`config.mk`:
```
export PLATFORM = asap7
export DESIGN_NAME = pc_sequencer
export DESIGN_NICKNAME = d
export VERILOG_FILES = /design/src/rtl/pc_sequencer.sv
export SDC_FILE = /design/constraint.sdc
export NUM_CORES = 1
export LEC_CHECK = 0
export ABC_CLOCK_PERIOD_IN_PS = 279
export CORE_ASPECT_RATIO = 2
export CORE_MARGIN = 1
export CORE_UTILIZATION = 59
export CORNER = TC
export CTS_BUF_LIST = BUFx8_ASAP7_75t_R
export DETAILED_ROUTE_END_ITERATION = 8
export DONT_BUFFER_PORTS = 1
export GPL_ROUTABILITY_DRIVEN = 0
export HOLD_SLACK_MARGIN = 6.0
export PLACE_DENSITY_LB_ADDON = 0.15
export SYNTH_ARGS = -nofsm -noshare
export SYNTH_HDL_FRONTEND = slang
export SYNTH_SLANG_ARGS = --single-unit
```
`constraint.sdc`:
```
# times in ps, capacitances in fF
create_clock -name clk -period 279 [get_ports clk]
set_input_delay 0 -clock clk [delete_from_list [all_inputs] [get_ports clk]]
set_output_delay 0 -clock clk [all_outputs]
set_load 0.5 [all_outputs]
```
`src/rtl/pc_sequencer.sv`:
```
// pc_sequencer: next-PC controller for the RV32I fetch front end.
// Ports: clk/rst_n (async active-low reset); fetch_valid_o/fetch_addr_o/fetch_ready_i
// fetch handshake; dec_valid_i/dec_ready_o plus br_type_i, br_taken_i, br_imm_i,
// dec_pc_i, rs1_val_i control-flow descriptor; adder_a_o/adder_b_o/adder_sum_i shared
// external target adder; redirect_o flush pulse; trap_o/trap_addr_o misaligned-target trap.
module pc_sequencer #(
    parameter logic [31:0] RESET_PC = 32'h0000_0000
) (
    input  logic        clk,
    input  logic        rst_n,
    output logic        fetch_valid_o,
    output logic [31:0] fetch_addr_o,
    input  logic        fetch_ready_i,
    input  logic        dec_valid_i,
    output logic        dec_ready_o,
    input  logic [1:0]  br_type_i,
    input  logic        br_taken_i,
    input  logic [31:0] br_imm_i,
    input  logic [31:0] dec_pc_i,
    input  logic [31:0] rs1_val_i,
    output logic [31:0] adder_a_o,
    output logic [31:0] adder_b_o,
    input  logic [31:0] adder_sum_i,
    output logic        redirect_o,
    output logic        trap_o,
    output logic [31:0] trap_addr_o
);
    typedef enum logic [1:0] {BOOT, FETCH, CALC, TRAP} state_t;
    state_t      state_q, state_d;
    logic [31:0] pc_q, opa_q, opb_q, trap_addr_q, target;
    logic        jalr_q, fetch_valid_q, redirect_q, trap_q, take, misaligned;
    // br_type 10/11 are jumps; 01 redirects only when taken
    assign take       = dec_valid_i && dec_ready_o && (br_type_i[1] || (br_type_i == 2'b01 && br_taken_i));
    assign target     = {adder_sum_i[31:1], adder_sum_i[0] & ~jalr_q};
    assign misaligned = |target[1:0];
    always_ff @(posedge clk or negedge rst_n) begin
        if (!rst_n) begin
            state_q <= BOOT;
        end else begin
            state_q <= state_d;
        end
    end
    always_comb begin
        state_d = state_q == BOOT  ? FETCH :
                  state_q == FETCH ? (take ? CALC : FETCH) :
                  state_q == CALC  ? (misaligned ? TRAP : FETCH) : TRAP;
    end
    always_comb begin
        dec_ready_o = state_q == FETCH;
        adder_a_o   = state_q == CALC ? opa_q : 32'h0;
        adder_b_o   = state_q == CALC ? opb_q : 32'h0;
    end
    // A redirect in CALC overrides any increment made while the descriptor was accepted
    always_ff @(posedge clk or negedge rst_n) begin
        if (!rst_n) begin
            pc_q          <= RESET_PC;
            opa_q         <= 32'h0;
            opb_q         <= 32'h0;
            jalr_q        <= 1'b0;
            fetch_valid_q <= 1'b0;
            redirect_q    <= 1'b0;
            trap_q        <= 1'b0;
            trap_addr_q   <= 32'h0;
        end else begin
            if (state_q == CALC && !misaligned) begin
                pc_q <= target;
            end else if (fetch_valid_q && fetch_ready_i) begin
                pc_q <= pc_q + 32'd4;
            end
            if (take) begin
                opa_q  <= br_type_i == 2'b11 ? rs1_val_i : dec_pc_i;
                opb_q  <= br_imm_i;
                jalr_q <= br_type_i == 2'b11;
            end
            if (state_q == CALC && misaligned) begin
                trap_addr_q <= target;
            end
            fetch_valid_q <= state_d == FETCH;
            redirect_q    <= state_q == CALC && !misaligned;
            trap_q        <= state_d == TRAP;
        end
    end
    assign fetch_valid_o = fetch_valid_q;
    assign fetch_addr_o  = pc_q;
    assign redirect_o    = redirect_q;
    assign trap_o        = trap_q;
    assign trap_addr_o   = trap_addr_q;
endmodule
```
==> results by stage, run 1 <==
Timing:
- The clock arrives with 5.75 ps of skew.
- The headroom to the max-slew limit is between 30% and 40%.
- Subtracting the final worst setup slack from the clock period gives between 200 and 300 ps.
- After routing, the total negative slack on setup checks comes to 0 ps.
- The number of failing hold endpoints at the final stage is 1.
- The ratio of final minimum period to clock period is 99.8%.
- Final hold analysis gives a worst-case slack of -0.227 ps.
- Setup violations remaining at the end of the flow were counted as 0.
- At the pin with the least slew margin, the transition time is 217 ps.
- Timing would allow up to 3.59 GHz.
- The number of max-slew violations in the final report is 0.

Route:
- The total vias in the final route is around 10000.
- Wires add up to 3430 um.
- The count of nets left with antenna violations once routing finished came out at 0.
- The violation count after the first detailed-routing iteration is 201.
- For this run, design rule violations remaining after detail routing come to 0.
- Dividing the detail-routed wire length by the instance count gives 2.24 um.
- The first-pass detailed-route iteration total is 4.
- In the routed layout, each cell is associated on average with a via count of 6.82.

Critical path:
- For this design, the slowest cell found on the critical path is DFFASRHQNx1_ASAP7_75t_R.
- The element type at the critical path start is a flop.
- STA classifies the critical path endpoint as a flop.
- By startpoint and endpoint, the worst setup path is classified as reg2reg.
- The signal on the critical path passes through BUFx3 > AND4x1 > INVx2 > BUFx6f > AOI21x1 > BUFx2.
- The required time reported for the critical path endpoint is about 320 ps.
- The data arrival time of the critical path is 324 ps.
- In this run the worst path has a maximum fanout of 19.
- The delay of the slowest cell on the worst path is 60 ps.

Die:
- The die outline height is 21.1 um.
- The area enclosed by the die boundary is 243 um^2.
- In this run the horizontal extent of the chip is around 12 um.
- The starting density of the core is 60.0%.
- In this run the core area contains 70 standard-cell rows.
- In this run the standard cell core region covers 179 um^2.
- The number of placed I/O pins is 267.

Clock tree:
- TritonCTS built the clock tree.
- After clock tree synthesis, the clock-pin slew on the worst setup and hold paths is 16 ps.
- The clock insertion delay at the later pin of the skew report is 65 ps.
- Clock tree synthesis selected as its root buffer the cell BUFx8_ASAP7_75t_R.
- The buffer levels on the longest clock path is 2.
- In this run the number of H-tree levels came out at 4.
- The number of CTS-inserted buffers is 17.
- Counting every sink on the clock net gives approximately 130.

Placement:
- After detailed placement, the design holds a cell count of ~1000.
- The count of buffers inserted at the top-level ports is 0.
- The placed wire-length estimate is 1770 um.

GRT:
- The wire length of the first global-routing pass is 3960 um.
- Across every metal layer, demand over resource in global routing totals 12.6%.
- The largest net degree at the start of global routing is 133.
- The total congestion overflow is 0.
- The via count of the first global-routing pass is 8117.

Logic synthesis:
- The synthesized area divided by synthesized cell count is between 0.1 and 0.15 um^2.
- The post-synth design cell area is ~110 um^2.
- The synthesized instance count is 768.
- The count of synthesis-stage warnings from yosys is 1.
- Ranked by total cell area, the synthesized netlist is headed by DFFASRHQNx1_ASAP7_75t_R 47%, NOR2x1_ASAP7_75t_R 11%, AO21x1_ASAP7_75t_R 6.4%.
- After synthesis, the largest area contributor takes up 46.7% of total cell area.
- The largest total area in the synthesized netlist belongs to DFFASRHQNx1_ASAP7_75t_R.
- Counting flops and latches in the post-synthesis netlist gives 132.
- The number of distinct library cells after synthesis is 32.
- The register area share after synthesis is 46.7%.

Power:
- VDD sags by at most about 5.5 mV.
- Summed over all cells, the static leakage comes to 121 nW.
- For this design the ratio of total power to cell area is ~12000 nW/um^2.

Cells and area:
- After the last flow step, the layout net total stands at approximately 1500.
- The final core utilization is 87.5%.
- The commonest non-fill, non-tap cell in the layout is BUFx2_ASAP7_75t_R.
- The fraction of layout cells with a size suffix above 1 is between 40% and 50%.
- The number of inserted filler cells in the final layout is 608.
- The finished layout holds 1531 standard cells, fillers aside.
- In the layout the commonest cells are 459 x BUFx2_ASAP7_75t_R, 135 x NOR2x1_ASAP7_75t_R, 132 x DFFASRHQNx1_ASAP7_75t_R, 132 x TIEHIx1_ASAP7_75t_R, 109 x INVx1_ASAP7_75t_R.
- The number of antenna repair diodes is 0.
- The area added between synthesis and finish is 45.9%.

Run status:
- The flow ran to the end, but the final reports show violations.
- The checks that failed: negative hold slack.

Run:
- Max-cap violations in this run came to 0.

Min path:
- The worst hold path class is in2async.
[layer usage]
layer | global-route usage (%) | vias up | wire length [um]
M1 | - | 3625 | -
M2 | 26.8 | 5415 | 937
M3 | 25.3 | 1173 | 1760
M4 | 5.36 | 218 | 497
M5 | 4.86 | 4 | 219
M6 | 0 | 4 | 0
M7 | 0 | - | 13
[Yosys cell counts]
cell                     number
TIELOx1_ASAP7_75t_R           1
OR3x1_ASAP7_75t_R            13
NOR3x1_ASAP7_75t_R            2
OR4x2_ASAP7_75t_R             1
AND2x2_ASAP7_75t_R           20
OAI22x1_ASAP7_75t_R           3
TIEHIx1_ASAP7_75t_R           1
AND3x1_ASAP7_75t_R            5
BUFx2_ASAP7_75t_R            41
AOI21x1_ASAP7_75t_R          34
BUFx3_ASAP7_75t_R             8
AO31x2_ASAP7_75t_R            7
NAND2x1_ASAP7_75t_R          43
XNOR2x2_ASAP7_75t_R          11
AND5x1_ASAP7_75t_R            7
AO21x1_ASAP7_75t_R           79
OA33x2_ASAP7_75t_R            1
NOR2x1_ASAP7_75t_R          139
DFFASRHQNx1_ASAP7_75t_R     132
OAI21x1_ASAP7_75t_R           7
AOI211x1_ASAP7_75t_R          4
OA211x2_ASAP7_75t_R          39
OA21x2_ASAP7_75t_R            5
AND4x1_ASAP7_75t_R            3
OR2x2_ASAP7_75t_R            10
AO22x1_ASAP7_75t_R            3
OR5x1_ASAP7_75t_R            10
OA31x2_ASAP7_75t_R            6
INVx1_ASAP7_75t_R           108
OR4x1_ASAP7_75t_R            23
BUFx6f_ASAP7_75t_R            1
AO221x1_ASAP7_75t_R           1
[sequential cells by signal (all words and copies together) (netlist names)]
name	flops
trap_o	1
opb_q	32
fetch_addr_o	30
state_q	2
trap_addr_o	32
jalr_q	1
redirect_o	1
opa_q	32
fetch_valid_o	1
[final timing paths]
check / start / endpoint / slack, ps / cells after the start
min in group clk: rs1_val_i[6] / opa_q[6]$_DFFE_PN0P_ / 8 / 6
max in group asynchronous: rst_n / fetch_addr_o[13]$_DFFE_PN0P_ / 205 / 4
hold reg to reg: opa_q[5]$_DFFE_PN0P_ / opa_q[5]$_DFFE_PN0P_ / 60 / 1
setup reg to reg: state_q[1]$_DFF_PN0_ / opa_q[31]$_DFFE_PN0P_ / 0.6 / 6
setup / recovery: state_q[1]$_DFF_PN0_ / opa_q[31]$_DFFE_PN0P_ / 0.6 / 6
hold / removal: rst_n / opb_q[19]$_DFFE_PN0P_ / -0.2 / 4
[final cells by class]
| class | instances | area (um^2) | area share (%) |
|---|---|---|---|
| sequential | 132 | 50.0 | 32.0 |
| tie | 134 | 5.86 | 3.75 |
| tap | 140 | 4.08 | 2.61 |
| clock inverter | 9 | 0.496 | 0.317 |
| inverter | 108 | 4.75 | 3.04 |
| multi-input combinational | 476 | 48.7 | 31.2 |
| timing repair buffer | 512 | 38.9 | 24.9 |
| clock buffer | 20 | 3.50 | 2.24 |
[timing repair]
item                                    CTS  global route
pin swaps                                 0             2
hold buffers                            215           246
endpoints found under the setup margin   35            36
setup buffers                             1             1
endpoints found under the hold margin   262           116
[worst max-delay path: cells and delay by family (launching register included)]
family	cells	cell delay, ps
AOI/OAI and AO/OA	1	21
DFF	1	60
buffers and inverters	4	117
and+or+nand+nor	1	54
[per-stage QoR]
step	worst slack [ps]	instance area [um^2]	power (mW)
final	0.607	156	1.85
after detailed placement	3.20	118	1.22
after global placement	9.48	118	1.21
after CTS	4.55	138	1.74
after global routing	-0.512	156	1.89
after floorplan	-7.35	113	1.14
[cell families (layout without fill, tap and decap cells)]
family / after synthesis / in the layout / synth area share [%]
DFF: 132 / 132 / 46.7
xor gates and xnor gates: 11 / 11 / 1.65
AOI/OAI and AO/OA: 189 / 189 / 20.1
other: 2 / 134 / 0.0816
buffers and inverters: 158 / 649 / 7.99
and+or+nand+nor: 276 / 276 / 23.5
[where the power goes]
part	internal, mW	total, mW	switching, mW
Clock	0.248	0.454	0.205
Sequential	0.715	0.851	0.136
Combinational	0.307	0.548	0.241
Note: power is estimated with default switching activity, not from simulation.
==> run 2: changes to the inputs <==
Settings changed: CELL_PAD_IN_SITES_DETAIL_PLACEMENT set to 0, CELL_PAD_IN_SITES_GLOBAL_PLACEMENT set to 1, CORE_UTILIZATION 59 to 46.
==> run 2 against run 1 <==
Effect of this change: sequential share of layout area down 0.92 points; maximum frequency down 2.8%; clock power increased by 6.2%; sequential power barely moved; flip-flop and latch count unchanged; the flow finishes with violations (negative hold slack, max-slew violations, negative setup slack); critical path depth shrank 1; wire length down 1.3%; power rose by 1.3%; setup slack got worse by 7.9 ps; count of clock-buffer cells in the layout decreased by 1; register-to-register slack got worse by 8 ps.
==> results by stage, run 2 (synthesis gave the netlist of run 1 again) <==
Cells and area:
- The area added between synthesis and finish is 50.2%.
- The post-layout instance count excluding filler cells came to 1585 (+3.5%).
- The register cell area after layout came to 50.0 um^2 (unchanged).
- The fraction of layout cells with a size suffix above 1 is 48.4% (+2.1 points).
- The number of antenna repair diodes is 0 (unchanged).
- The number of nets in the finished design is 1549 (+2.2%).
- The commonest non-fill, non-tap cell in the layout is BUFx2_ASAP7_75t_R.
- The top cell types in the final layout, fill and taps aside, are 483 x BUFx2_ASAP7_75t_R, 132 x DFFASRHQNx1_ASAP7_75t_R, 132 x TIEHIx1_ASAP7_75t_R.
- The number of inserted filler cells in the final layout was 1021 (+68%).
- The multi-input gate area in the final layout came to 49.1 um^2 (+0.87%).
- The final core utilization came to 70.2% (-17 points).

Critical path:
- The data arrival time of the critical path is 333 ps (+9 ps).
- The kind of cell adding the most delay to the critical path is buffers and inverters.
- The startpoint of the most critical register-to-register path is state_q[0]$_DFF_PN0_.
- The register-to-register setup slack is -7 ps (-8 ps).
- The depth of the worst register-to-register path is 5 (-1).
- The delay of the slowest cell on the worst path is 65 ps (+5 ps).
- The highest net fanout along the worst path is 72 (+53).
- The number of buffer and inverter stages on the critical path came to 3 (-1).
- Traced cell by cell, the critical path runs through INVx2 > AND4x2 > BUFx24 > AO21x1 > BUFx2.
- In this run the critical register-to-register path is captured at opb_q[29]$_DFFE_PN0P_.
- The cell with the biggest individual delay on the critical path is DFFASRHQNx1_ASAP7_75t_R.
- The category of the most critical setup path is reg2reg.
- STA classifies the critical path endpoint as a flop.
- The worst setup path is launched from a flop.
- The required time reported for the critical path endpoint is 325 ps (about the same).

Placement:
- The placed wire-length estimate is 2080 um (+17%).
- The count of buffers inserted at the top-level ports came to 0 (unchanged).
- The cell count after placement came to 1060 (+2.0%).

Route:
- The total M3 wirelength after detailed routing is 1850 um (+5.0%).
- The final antenna-violating net count is 0 (unchanged).
- The first-pass detailed-route iteration total came to 4 (unchanged).
- The per-cell routed wire length is 2.13 um (-4.7%).
- The violation count after the first detailed-routing iteration was 191 (-5.0%).
- The M4 wirelength from detailed routing is 426 um (-14%).
- The highest routing layer actually used is M5.
- The aggregate routed wire length is 3380 um (-1.3%).
- The total vias in the final route is 10000 (-4.1%).
- The total routed wire length on the M2 layer is 940 um (+0.32%).
- The routed via count divided by cell count is 6.32 (-7.3%).
- The final routed DRC violation total came to 0 (unchanged).

Timing:
- The maximum clock frequency was 3.49 GHz (-2.8%).
- The time the final worst path needs with I/O delays and setup is 286 ps (+7.93 ps).
- The worst hold slack came to -8.17 ps (-7.94 ps).
- The headroom to the max-slew limit is -25.7% (-58 points).
- The actual transition at the worst max-transition pin is 402 ps (+185 ps).
- The final count of negative-setup-slack endpoints is 4 (+4).
- The number of failing hold endpoints at the final stage is 28 (+27).
- Setup repair after global routing could not meet its margin everywhere.
- The ratio of final minimum period to clock period is 103% (+2.8 points).
- The number of max-slew violations in the final report is 68 (+68).
- The setup slack after layout is -7.32 ps (-7.93 ps).
- The largest clock skew in the final design is 4.57 ps (-1.19 ps).

Power:
- The worst-case vdd ir drop is 5.81 mV (+5.4%).
- The standby leakage power is 129 nW (+6.7%).
- The power density relative to cell area is 11700 nW/um^2 (-1.6%).

Clock tree:
- TritonCTS built the clock tree.
- The deepest level of the CTS H-tree was 4 (unchanged).
- The clock insertion delay at the later pin of the skew report is 65 ps (about the same).
- The clock sink count is 132 (unchanged).
- The number of CTS-inserted buffers is 17 (unchanged).
- The buffer levels on the longest clock path is 2 (unchanged).
- CTS placed an instance of BUFx8_ASAP7_75t_R at the clock tree root.
- The clock-pin slew on the worst setup and hold paths came to 16 ps (about the same).

Die:
- The number of rows in the core area is 79 (+13%).
- The die width is 12.8 um (+11%).
- The number of placed I/O pins came to 267 (unchanged).
- The starting density of the core was 46.8% (-13 points).
- The area of the placeable core is 229 um^2 (+28%).
- The die outline height was 23.6 um (+12%).
- The area enclosed by the die boundary was 302 um^2 (+24%).

Min path:
- The path with the worst hold slack has its endpoint at opb_q[19]$_DFFE_PN0P_.
- The worst hold path was traced through 4 stages.
- In this run the most critical hold path is launched from br_imm_i[19].
- The worst hold path class is in2reg.

GRT:
- The overall routing resource usage is 11.7% (-0.97 points).
- The wire length of the first global-routing pass is 4440 um (+12%).
- The largest net degree at the start of global routing came to 133 (unchanged).
- The via count of the first global-routing pass is 8486 (+4.5%).
- The total congestion overflow is 0 (unchanged).

Run status:
- The run finished, with violations left.
- The checks that failed: negative hold slack, max-slew violations, negative setup slack.

Run:
- The count of max-cap constraint violations came to 0 (unchanged).
==> run 2: cell count changes in the layout (fill, tap and decap cells not counted), moves of 4 or more <==
cell | before | now
BUFx2_ASAP7_75t_R | 459 | 483
BUFx3_ASAP7_75t_R | 43 | 51
INVx1_ASAP7_75t_R | 109 | 105
INVx4_ASAP7_75t_R | 0 | 4
NOR2x1_ASAP7_75t_R | 135 | 131
NOR2x2_ASAP7_75t_R | 4 | 8
==> run 2: area by class of cell <==
class / instances / share of cell area [%]
Clock buffer: 19 / 2.07
Clock inverter: 13 / 0.625
Inverter: 108 / 2.96
Multi-Input combinational cell: 476 / 30.5
Sequential cell: 132 / 31.1
Tap cell: 158 / 2.86
Tie cell: 134 / 3.64
Timing Repair Buffer: 545 / 26.2
==> run 2: worst register-to-register path, stage by stage, from the launching register on <==
cell and delay [ps]:
DFFASRHQNx1_ASAP7_75t_R 65, INVx2_ASAP7_75t_R 23, AND4x2_ASAP7_75t_R 51, BUFx24_ASAP7_75t_R 34
AO21x1_ASAP7_75t_R 76, BUFx2_ASAP7_75t_R 20
==> run 2: worst max path at each step <==
| stage | start | end | cells after the start |
|---|---|---|---|
| 4_1_cts | fetch_addr_o[9]$_DFFE_PN0P_ | fetch_addr_o[20]$_DFFE_PN0P_ | 6 |
| 6_report | state_q[0]$_DFF_PN0_ | opb_q[29]$_DFFE_PN0P_ | 5 |
| 3_3_place_gp | fetch_addr_o[4]$_DFFE_PN0P_ | fetch_addr_o[26]$_DFFE_PN0P_ | 5 |
| 5_1_grt | fetch_addr_o[2]$_DFFE_PN0P_ | fetch_addr_o[26]$_DFFE_PN0P_ | 5 |
| 2_1_floorplan | fetch_addr_o[3]$_DFFE_PN0P_ | fetch_addr_o[30]$_DFFE_PN0P_ | 5 |
| 3_5_place_dp | fetch_addr_o[4]$_DFFE_PN0P_ | fetch_addr_o[26]$_DFFE_PN0P_ | 5 |
==> run 2: per-layer routing <==
metal | vias to the layer above | global-route usage (%)
M5 | 0 | 4.83
M7 | - | 0
M2 | 5359 | 20.2
M1 | 3694 | -
M3 | 805 | 25.7
M6 | 0 | 0
M4 | 155 | 6.12
==> run 2: power by group <==
group	switching (mW)	internal [mW]	leakage [nW]	total, mW
sequential	0.133	0.715	25.3	0.848
combinational	0.236	0.311	97.9	0.547
clock	0.234	0.248	5.64	0.482
==> run 2: timing repair <==
item,in CTS,in global routing
endpoints found under the hold margin,261,105
hold buffers,220,265
setup buffers,6,0
cloned,0,2
endpoints found under the setup margin,59,64
pin swaps,2,4
==> run 2: per-stage QoR <==
stage | setup slack, ps | setup TNS [ps] | cell area, um^2 | total power, mW | hold WS (ps)
floorplan | -7.35 | -9.90 | 113 | 1.14 | -21.2
global placement | 0.0316 | 0 | 119 | 1.22 | -19.0
detailed placement | -4.81 | -6.99 | 119 | 1.22 | -18.3
CTS | -0.828 | -0.828 | 140 | 1.78 | -63.2
global route | -5.11 | -11.1 | 161 | 1.93 | -11.5
finish | -7.32 | -17.0 | 161 | 1.88 | -8.17
==> run 3: changes to the inputs <==
Settings changed: GPL_TIMING_DRIVEN set to 0.
==> run 3 against run 2 <==
Effect of this change: the run ends with negative setup slack unresolved; flip-flop and latch count unchanged; final cell count increased by 1.2%; final area rose by 0.72%; non-clock buffer count up 22; critical path depth stayed put; power is 1.1% lower.
==> results by stage, run 3 (synthesis gave the netlist of run 1 again) <==
Cells and area:
- The library cells used most frequently in the layout, excluding fill and tap cells, are 501 x BUFx2_ASAP7_75t_R, 139 x NOR2x1_ASAP7_75t_R, 132 x DFFASRHQNx1_ASAP7_75t_R, 132 x TIEHIx1_ASAP7_75t_R, 106 x INVx1_ASAP7_75t_R.
- Leaving out fill and tap cells, the most frequent cell in the layout is BUFx2_ASAP7_75t_R.
- The multi-input gate area in the final layout was 48.9 um^2 (-0.47%).
- The fraction of layout cells with a size suffix above 1 was 48.8% (+0.47 points).
- The number of antenna repair diodes was 0 (unchanged).
- The number of nets in the finished design was 1572 (+1.5%).
- The area added between synthesis and finish is 51.2%.
- The register cell area after layout was 50.0 um^2 (unchanged).
- The final core utilization is 70.7% (+0.50 points).
- The number of inserted filler cells in the final layout was 1010 (-1.1%).

Critical path:
- The number of buffer and inverter stages on the critical path is 1 (-2).
- The required time reported for the critical path endpoint came to 336 ps (+10 ps).
- The reg-to-reg endpoint is fetch_addr_o[21]$_DFFE_PN0P_.
- The data arrival time of the critical path is 349 ps (+16 ps).
- The worst setup path is captured at a flop.
- The depth of the worst register-to-register path was 5 (unchanged).
- The signal on the critical path passes through BUFx3 > OR5x1 > OR3x2 > OR5x1 > OA211x2.
- The delay of the slowest cell on the worst path was 63 ps (-2 ps).
- The most numerous cell on the critical path is OR5x1_ASAP7_75t_R.
- The critical path in this run is classified as reg2reg.
- The worst register-to-register path begins at fetch_addr_o[2]$_DFFE_PN0P_.
- Broken down by cell family, the worst path's largest delay share belongs to simple AND/OR/NAND/NOR gates.
- The register-to-register setup slack was -13 ps (-6 ps).
- The worst setup path is launched from a flop.
- The start point of the critical path is fetch_addr_o[2]$_DFFE_PN0P_.
- The highest net fanout along the worst path is 5 (-93%).
- For this design, the slowest cell found on the critical path is DFFASRHQNx1_ASAP7_75t_R.

Die:
- The area of the placeable core was 229 um^2 (unchanged).
- The number of placed I/O pins came to 267 (unchanged).
- The number of rows in the core area is 79 (unchanged).
- The starting density of the core is 46.8% (unchanged).
- The die outline height is 23.6 um (unchanged).
- The area enclosed by the die boundary was 302 um^2 (unchanged).
- The die width is 12.8 um (unchanged).

Route:
- The M4 wirelength from detailed routing is 463 um (+8.7%).
- The routed via count divided by cell count is 6.38 (+0.94%).
- The final antenna-violating net count came to 0 (unchanged).
- The violation count after the first detailed-routing iteration was 231 (+21%).
- The total vias in the final route is 10200 (+2.1%).
- The final routed DRC violation total is 0 (unchanged).
- The total routed wire length on the M2 layer is 960 um (+2.1%).
- The per-cell routed wire length is 2.21 um (+3.8%).
- The aggregate routed wire length is 3550 um (+5.0%).
- The first-pass detailed-route iteration total is 4 (unchanged).
- The total M3 wirelength after detailed routing is 1950 um (+5.7%).

Clock tree:
- TritonCTS built the clock tree.
- The clock sink count is 132 (unchanged).
- The number of CTS-inserted buffers came to 17 (unchanged).
- The buffer levels on the longest clock path is 2 (unchanged).
- The clock insertion delay at the later pin of the skew report was 64 ps (about the same).
- The tree is rooted in a BUFx8_ASAP7_75t_R.
- The deepest level of the CTS H-tree is 4 (unchanged).
- The clock-pin slew on the worst setup and hold paths is 15 ps (about the same).

Power:
- The power density relative to cell area came to 11500 nW/um^2 (-1.8%).
- The standby leakage power is 130 nW (+0.85%).
- The worst-case vdd ir drop was 7.22 mV (+24%).

GRT:
- The global-route track usage on M4 is 6.38% (+0.26 points).
- The total congestion overflow is 0 (unchanged).
- The largest net degree at the start of global routing is 133 (unchanged).
- The M3 routing resource usage after global routing was 28.4% (+2.7 points).
- The M2 layer usage reported by global route is 20.5% (+0.22 points).
- The overall routing resource usage is 12.4% (+0.72 points).
- The via count of the first global-routing pass is 8768 (+3.3%).
- In this run the most used layer during global routing was M3.
- The wire length of the first global-routing pass was 4680 um (+5.4%).

Timing:
- The time the final worst path needs with I/O delays and setup is 292 ps (+5.67 ps).
- Setup repair after global routing could not meet its margin everywhere.
- The worst hold slack came to 8.23 ps (+16.4 ps).
- The actual transition at the worst max-transition pin came to 248 ps (-155 ps).
- The maximum clock frequency is 3.42 GHz (-1.9%).
- The summed negative setup slack over all endpoints is -47.9 ps (-30.9 ps).
- The final count of negative-setup-slack endpoints is 8 (+4).
- The ratio of final minimum period to clock period is 105% (+2.0 points).
- The largest clock skew in the final design is 4.09 ps (-0.479 ps).
- The number of max-slew violations in the final report is 0 (-100%).
- The headroom to the max-slew limit is 22.6% (+48 points).
- The number of failing hold endpoints at the final stage is 0 (-100%).
- The setup slack after layout came to -13.0 ps (-5.67 ps).

Run status:
- The run finished, with violations left.
- The checks that failed: negative setup slack.

Min path:
- The worst hold path begins at rs1_val_i[0].
- The worst hold path class is in2reg.
- The worst-case hold path end point is opa_q[0]$_DFFE_PN0P_.
- The cell depth of the worst min-delay path was 6 (+2).

Placement:
- The placed wire-length estimate is 2260 um (+8.9%).
- The count of buffers inserted at the top-level ports is 0 (unchanged).

Run:
- The count of max-cap constraint violations is 0 (unchanged).
-- run 3: routing by layer --
metal  vias to the layer above  part of all wire, %
M7                           -                    0
M6                           0                    0
M5                           0                  4.9
M4                         163                   13
M3                         920                   55
M2                        5409                   27
M1                        3736                    -
-- run 3: final cells by class --
class                   count  area share (%)
tie cells                 134            3.62
repair buffers            517            24.0
multi-input cells         477            30.2
plain buffers              50            2.93
clock inverters             6           0.225
clock buffers              22            2.37
flip-flops and latches    132            30.9
well taps                 158            2.84
inverters                 108            2.95
-- run 3: worst max-delay path by stage --
stage | slack [ps] | end | depth (start not counted)
floorplan | -7 | fetch_addr_o[30]$_DFFE_PN0P_ | 5
global placement | -29 | fetch_addr_o[12]$_DFFE_PN0P_ | 7
detailed placement | -30 | fetch_addr_o[12]$_DFFE_PN0P_ | 7
CTS | -9 | fetch_addr_o[21]$_DFFE_PN0P_ | 5
global route | -14 | fetch_addr_o[21]$_DFFE_PN0P_ | 5
finish | -13 | fetch_addr_o[21]$_DFFE_PN0P_ | 5
-- run 3: per-stage QoR --
stage               std cells  power (mW)  instance area [um^2]  setup WS (ps)
floorplan                 900        1.14                   113          -7.35
global placement         1058        1.18                   118          -28.9
detailed placement       1058        1.19                   118          -30.0
CTS                      1337        1.77                   142          -9.29
global route             1604        1.91                   162          -13.8
finish                   1604        1.86                   162          -13.0
-- run 3: timing repair --
| action | 4_1_cts | 5_1_grt |
|---|---|---|
| endpoints found under the setup margin | 138 | 117 |
| pin swaps | 10 | 11 |
| hold buffers | 224 | 253 |
| setup buffers | 26 | 14 |
| gates cloned | 1 | 0 |
| hold endpoints to repair | 261 | 129 |
-- run 3: power by group --
part,leakage [nW],internal [mW],total (mW),switching [mW]
logic,99.1,0.301,0.529,0.227
registers,25.3,0.715,0.852,0.137
clock network,5.58,0.271,0.475,0.205
-- run 3: worst register-to-register path, stage by stage, from the launching register on --
cell,delay (ps)
DFFASRHQNx1_ASAP7_75t_R,63
BUFx3_ASAP7_75t_R,27
OR5x1_ASAP7_75t_R,59
OR3x2_ASAP7_75t_R,50
OR5x1_ASAP7_75t_R,49
OA211x2_ASAP7_75t_R,36
